### config.mk
export PLATFORM = ihp-sg13g2
export DESIGN_NAME = cot_gate_drive
export DESIGN_NICKNAME = d
export VERILOG_FILES = /design/src/rtl/cot_gate_drive.sv
export SDC_FILE = /design/constraint.sdc
export NUM_CORES = 1
export LEC_CHECK = 0
export ABC_AREA = 1
export BUFFER_PORTS_ARGS = -buffer_cell sg13g2_buf_2
export CAP_MARGIN = 20
export CORE_MARGIN = 35
export CORE_UTILIZATION = 52
export DETAILED_ROUTE_END_ITERATION = 6
export PLACE_DENSITY = 0.75
export SKIP_CTS_REPAIR_TIMING = 1
export SLEW_MARGIN = 20
export SYNTH_ARGS = -nofsm -noshare
export SYNTH_HDL_FRONTEND = slang
export SYNTH_SLANG_ARGS = --single-unit
### constraint.sdc
create_clock -name clk -period 1.5 [get_ports clk]
set_input_delay 0.15 -clock clk [delete_from_list [all_inputs] [get_ports clk]]
set_output_delay 0.15 -clock clk [all_outputs]
set_load 0.03 [all_outputs]
### src/rtl/cot_gate_drive.sv
// Constant-on-time half-bridge gate driver: dead time, min off,
// max on and abort handling between the ton timer and gate pins.
module cot_gate_drive #(
  parameter int DEADTIME = 8,
  parameter int MIN_OFF  = 20,
  parameter int MAX_ON   = 4000,
  parameter int CNT_W    = 21
) (
  input  logic clk,
  input  logic rst_n,
  input  logic en,
  input  logic fault,
  input  logic set,
  input  logic reset_pwm,
  output logic hs_gate,
  output logic ls_gate,
  output logic on_active,
  output logic max_on_err
);

  typedef enum logic [2:0] {
    S_OFF = 3'd0,
    S_LS  = 3'd1,
    S_DTR = 3'd2,
    S_HS  = 3'd3,
    S_DTF = 3'd4
  } state_t;

  localparam logic [CNT_W-1:0] DT_LAST  = CNT_W'(DEADTIME - 1);
  localparam logic [CNT_W-1:0] MIN_CNT  = CNT_W'(MIN_OFF);
  localparam logic [CNT_W-1:0] MAX_LAST = CNT_W'(MAX_ON - 1);

  state_t           state;
  state_t           nxt;
  logic [CNT_W-1:0] cnt;
  logic             set_dly;
  logic             set_pos;
  logic             abort;
  logic             max_hit;

  assign set_pos = set & ~set_dly;
  assign abort   = ~en | fault;

  always_comb begin
    nxt     = state;
    max_hit = 1'b0;
    if (abort) begin
      nxt = S_OFF;
    end else begin
      unique case (state)
        S_OFF: nxt = S_LS;
        S_LS: begin
          if (set_pos && cnt >= MIN_CNT) nxt = S_DTR;
        end
        S_DTR: begin
          if (cnt == DT_LAST) nxt = S_HS;
        end
        S_HS: begin
          // a timer turn-off on the expiry cycle is not an error
          if (reset_pwm) begin
            nxt = S_DTF;
          end else if (cnt == MAX_LAST) begin
            nxt     = S_DTF;
            max_hit = 1'b1;
          end
        end
        S_DTF: begin
          if (cnt == DT_LAST) nxt = S_LS;
        end
        default: nxt = S_OFF;
      endcase
    end
  end

  always_ff @(posedge clk or negedge rst_n) begin
    if (!rst_n) begin
      state      <= S_OFF;
      cnt        <= '0;
      set_dly    <= 1'b0;
      hs_gate    <= 1'b0;
      ls_gate    <= 1'b0;
      on_active  <= 1'b0;
      max_on_err <= 1'b0;
    end else begin
      state   <= nxt;
      set_dly <= set;
      if (nxt != state) cnt <= '0;
      else if (~&cnt)   cnt <= cnt + 1'b1;
      // gates decode the next state so they move with it
      hs_gate    <= (nxt == S_HS);
      ls_gate    <= (nxt == S_LS);
      on_active  <= (nxt == S_DTR) || (nxt == S_HS);
      max_on_err <= max_hit;
    end
  end

endmodule
==> results of run 1 <==
[cell families after synthesis]
group,synth area share (%)
AO/OA/AOI/OAI,9.032
XOR/XNOR,9.290
AND/OR/NAND/NOR,26.71
flip-flops,48.77
buffers and inverters,6.194
[layout by cell type, fill, tap and decap left out]
master	instances
nand3_1	13
nor2b_2	1
buf_8	2
nor2_1	23
and3_1	1
o21ai_1	2
inv_2	1
xor2_1	3
buf_4	9
nand4_1	1
buf_1	26
dfrbpq_1	21
buf_2	11
a21oi_1	9
nand2_2	6
nor3_1	4
dfrbpq_2	7
nor2_2	1
nand2_1	32
a21oi_2	11
nor2b_1	4
nor4_1	1
inv_1	21
nor3_2	5
xnor2_1	15
[how the worst min path moves through the flow]
stage          startpoint  endpoint  slack [ns]  depth (start not counted)
2_1_floorplan         set   set_dly        0.18                          0
3_3_place_gp          set   set_dly        0.25                          1
3_5_place_dp          set   set_dly        0.25                          1
4_1_cts               set   set_dly        0.04                          1
5_1_grt               set   set_dly        0.04                          1
6_report              set   set_dly        0.05                          1
[sequential cells by signal (all words and copies together), names as in the netlist]
| name | flops |
|---|---|
| on_active | 1 |
| cnt | 21 |
| ls_gate | 1 |
| set_dly | 1 |
| max_on_err | 1 |
| hs_gate | 1 |
| state | 2 |
[metal layers]
| layer | track usage (%) | share of wire, % | wire, µm | vias to the layer above |
|---|---|---|---|---|
| Metal4 | 0 | 2.6 | 115 | 0 |
| Metal2 | 6.940 | 56 | 2473 | 556 |
| Metal3 | 4.737 | 41 | 1818 | 25 |
| Metal1 | - | - | - | 704 |
| Metal5 | 0 | 0 | 0 | - |
[power groups by stage]
stage	Combinational [µW]	Clock (µW)	Sequential [µW]
2_1_floorplan	58.2	0	1080
3_3_place_gp	85.8	0	1080
3_5_place_dp	90.5	0	1090
4_1_cts	90.7	274	1070
5_1_grt	133	291	1080
6_report	120	266	1080
[per-stage QoR]
stage                     area (µm²)  TNS [ns]  hold slack (ns)  std cells
after global routing            3288    -1.257          0.03842        230
after CTS                       3081   -0.9069          0.04249        217
after floorplan                 2812         0           0.1822        186
after detailed placement        3008   -0.3825           0.2489        212
final                           3288         0          0.04950        230
after global placement          3008  -0.08225           0.2478        212
[worst max-delay path, stage by stage, from the launching register on]
cell and delay, ns:
dfrbpq_2 0.21, nand2_2 0.06, nor2_2 0.07, nand4_1 0.17
nor3_2 0.14, nand3_1 0.17, nor3_2 0.13, nand3_1 0.12
buf_2 0.11, buf_2 0.10, a21oi_2 0.06
[final cells by class]
| cell class | count | share of cell area, % |
|---|---|---|
| Clock buffer | 5 | 2.208 |
| Sequential cell | 28 | 42.11 |
| Multi-Input combinational cell | 132 | 40.01 |
| Timing Repair Buffer | 43 | 11.98 |
| Inverter | 22 | 3.698 |
==> impl_metrics.toml, run 1 <==
[power]
pwr-share-comb_pct = 8.2
p_int_uw = 1233
p_clk_share_pct = 18.2
total_power_uw = 1462
power-per-cell-area_mw_per_mm2 = 444.6
vdd_drop_max_mv = 4.440
power.leakage_uw = 0.1227
switching_power_uw = 228.2
pwr-share-seq_pct = 73.6
p_sw_share_pct = 15.61

[placement]
dp_slack_ns = -0.04777
gp_congestion = 0.4794
io_buffers = 9
place_hpwl_mm = 3.339

[timing]
slew_headroom_pct = 90.71
rsz0062_at_grt = "true"
fmax_ghz = 0.6841
slew_violations = 0
clock_skew_ns = 0.004812
layout_setup_ws_ns = 0.03819
tightest_slew_ns = 0.2330
finalSetupViolations = 0
hold_viol_final = 0
finalCriticalPeriod_ns = 1.462
drv_fanout = 0
finalCritPeriodShare_pct = 97.45

[floorplan]
die_area_mm2 = 0.02060
die_w_um = 143.5
taps = 0
rows = 18
die_h_um = 143.5
coreArea_mm2 = 0.004997
start_util_pct = 56.28
ios = 10

[run_status]
status = "complete, no violations"

[flow_run]
max_cap_violations = 0

[setup_path]
cp.required_ns = 1.57
reg2reg_depth = 10
start_kind = "register"
critPathCapture = "cnt[13]"
worst-setup-path-type = "register to register"
endpoint_kind = "register"
worstPathMaxFanout = 4
reg2reg_slack_ns = 0.04
cp.arrival_ns = 1.53
r2r_start = "cnt[0]"
crit_start = "cnt[0]"
r2r-end = "cnt[13]"

[cts]
clock_latency_ns = 0.19
h-tree-depth = 2
cts_buffers = 5
clock-sinks = 28
cts_root_buf = "buf_4"
cts_tree = "done"
clockBufferDepth = 2
path_clk_slew_ns = 0.05

[worst_hold_path]
min_path_type = "input pin to register"

[global_route]
grt_pass1_vias = 1258
antenna_found_initial = 0
grt-ovfl-total = 0
grt_util_all_layers_pct = 2.862
grt_max_degree = 9
grt_pass1_wl_mm = 6.789

[logic_synthesis]
synth_largest_area_cell = "dfrbpq_1"
synthCells = 186
yosysSeqAreaShare_pct = 48.77
ys.flop_type = "dfrbpq_1"
synth_top_area_share_pct = 48.77
synth.cell_area_mm2 = 0.002812
yosys-top-cells-area = "dfrbpq_1 (49%), nand2_1 (9.5%), xnor2_1 (7.7%)"
syn_avg_cell_area_um2 = 15.12
yosysWarnings = 1
synth_top_cells_by_count = "nand2_1 (37), dfrbpq_1 (28), nor2_1 (23), inv_1 (22), xnor2_1 (15)"
synth-seq-cells = 28
synth_most_common_cell = "nand2_1"
synth.distinct_cells = 22
syn_nets = 192

[routing]
vias = 1285
antenna_left = 0
finalWirelength_mm = 4.408
post_drt_wl_per_cell_um = 19.17
via_per_inst = 5.587
firstDrtPassIters = 4
drt_iter0_drc = 45
drc = 0

[final_layout]
n_antenna_cell = 0
fillers = 247
seq_area_mm2 = 0.001384
syn_to_final_growth_pct = 16.90
nNetsFinal = 238
fin_util_pct = 65.80
layout-drive-gt1-share_pct = 23.48
multiInputGateArea_mm2 = 0.001315
Power figures use the tool's default switching activity.
==> run 2: changes to the inputs <==
==> constraint.sdc (replaced) <==
create_clock -name clk -period 1.5 [get_ports clk]
set_input_delay 0.15 -clock clk [delete_from_list [all_inputs] [get_ports clk]]
set_output_delay 0.15 -clock clk [all_outputs]
set_load 0.1 [all_outputs]
==> run 2 against run 1 <==
  * Total power rose by 2.9%
  * Core utilization up 1.1 points
  * Via count up 2.3%
  * Worst hold slack worse by 0.0044 ns
  * Final area increased by 1.6%
  * Clock-buffer cell count rose by 3
  * Maximum frequency down 1.1%
==> impl_metrics.toml, run 2 (synthesis gave the netlist of run 1 again) <==
[worst_hold_path]
hp-start = "set"
min_path_type = "input pin to register"

[setup_path]
worstPathMaxFanout = 3
worst-setup-path-type = "register to register"
slowest_delay_ns = 0.21
endpoint_kind = "register"
crit_path_top_delay_cell = "dfrbpq_2"
cp.required_ns = 1.58
start_kind = "register"
cp.arrival_ns = 1.56
crit_top_cell = "nor3_2"
path_cells = "nand2_2 > nor2_2 > nand4_1 > nor3_2 > nand3_1 > nor3_2 > buf_2 > inv_1 > o21ai_1 > nand2_1 > nor2_1"
crit_start = "cnt[1]"
r2r_start = "cnt[1]"

[routing]
via_per_inst = 5.572
wl_metal4_um = 209
metal2_length_mm = 2.897
antenna_left = 0
wl_metal3_mm = 1.845
finalWirelength_mm = 4.951
vias = 1315
firstDrtPassIters = 4
drc = 0
drt_iter0_drc = 50
post_drt_wl_per_cell_um = 20.98

[final_layout]
n_antenna_cell = 0
seq_area_mm2 = 0.001384
stdcell_area_mm2 = 0.003340
nNetsFinal = 241
syn_to_final_growth_pct = 18.77
multiInputGateArea_mm2 = 0.001334
layout-drive-gt1-share_pct = 24.58
final_common_cell = "buf_1"
fillers = 253
final_cell_mix = "buf_1 (32), nand2_1 (30), nor2_1 (22)"
reg_top3 = "cnt: 21 flops, state: 2 flops"
largest_register_ffs = 21
largest_register = "cnt"

[timing]
drv_fanout = 0
finalCriticalPeriod_ns = 1.477
rsz0062_at_grt = "true"
clock_skew_ns = 0.005547
layout_setup_ws_ns = 0.02259
slew_violations = 0
finalCritPeriodShare_pct = 98.49
finalSetupViolations = 0
hold_viol_final = 0
fmax_ghz = 0.6769
tightest_slew_ns = 0.2517
slew_headroom_pct = 89.96

[floorplan]
die_w_um = 143.5
ios = 10
rows = 18
coreArea_mm2 = 0.004997
die_h_um = 143.5
start_util_pct = 56.28
die_area_mm2 = 0.02060
taps = 0

[power]
power-per-cell-area_mw_per_mm2 = 450.4
vdd_drop_max_mv = 4.880
power.leakage_uw = 0.1209

[global_route]
grt_pass1_vias = 1239
grt_pass1_wl_mm = 7.308
grt_max_degree = 9
antenna_found_initial = 0
grt-ovfl-total = 0
grt_util_all_layers_pct = 3.157

[placement]
gp_congestion = 0.4807
placed_cell_area_mm2 = 0.003005
place_hpwl_mm = 3.584
io_buffers = 9
dp_slack_ns = -0.04455

[cts]
h-tree-depth = 2
clock-sinks = 28
clock_latency_ns = 0.20
cts_root_buf = "buf_4"
cts_buffers = 5
clockBufferDepth = 2
cts_tree = "done"
path_clk_slew_ns = 0.05

[run_status]
status = "complete, no violations"

[flow_run]
max_cap_violations = 0
==> run 2: cell count changes in the layout (fill, tap and decap cells not counted), sizes merged <==
cell  delta
buf      +6
==> run 2: per-layer routing <==
metal	track usage (%)	part of all wire [%]
Metal5	0	0
Metal4	0	4.2
Metal3	4.632	37
Metal2	8.404	59
==> run 2: layout make-up <==
class                           instances  area share, %
Sequential cell                        28          41.44
Clock buffer                            8          2.825
Multi-Input combinational cell        132          39.92
Inverter                               22          3.639
Timing Repair Buffer                   46          12.17
==> run 2: report_power, final <==
group,internal [µW],switching [µW]
clock,146,158
sequential,1060,19.0
combinational,53.2,72.3
total,1260,249
==> run 2: final timing paths <==
check	cells past startpoint	slack, ns	to
min in group asynchronous	1	0.13	cnt[3]
worst min-delay path	1	0.05	set_dly
worst max register to register	11	0.02	cnt[18]
worst min register to register	2	0.35	cnt[20]
worst max-delay path	11	0.02	cnt[18]
max in group asynchronous	3	0.97	cnt[16]
==> run 2: per-stage QoR <==
stage	instances	power (µW)	utilization [%]	hold WS (ns)	TNS (ns)
floorplan	186	1144	-	0.1822	0
global placement	212	1175	60.13	0.2479	0
detailed placement	212	1181	60.13	0.2505	-0.2659
CTS	220	1479	62.02	0.03662	-0.6089
global route	236	1551	66.85	0.02908	-1.412
finish	236	1505	66.85	0.04512	0
==> run 2: critical path: cells and delay by family, from the launching register on <==
family                 cells  cell delay (ns)
and+or+nand+nor            8             0.89
DFF                        1             0.21
AOI/OAI and AO/OA          1             0.10
buffers and inverters      2             0.16
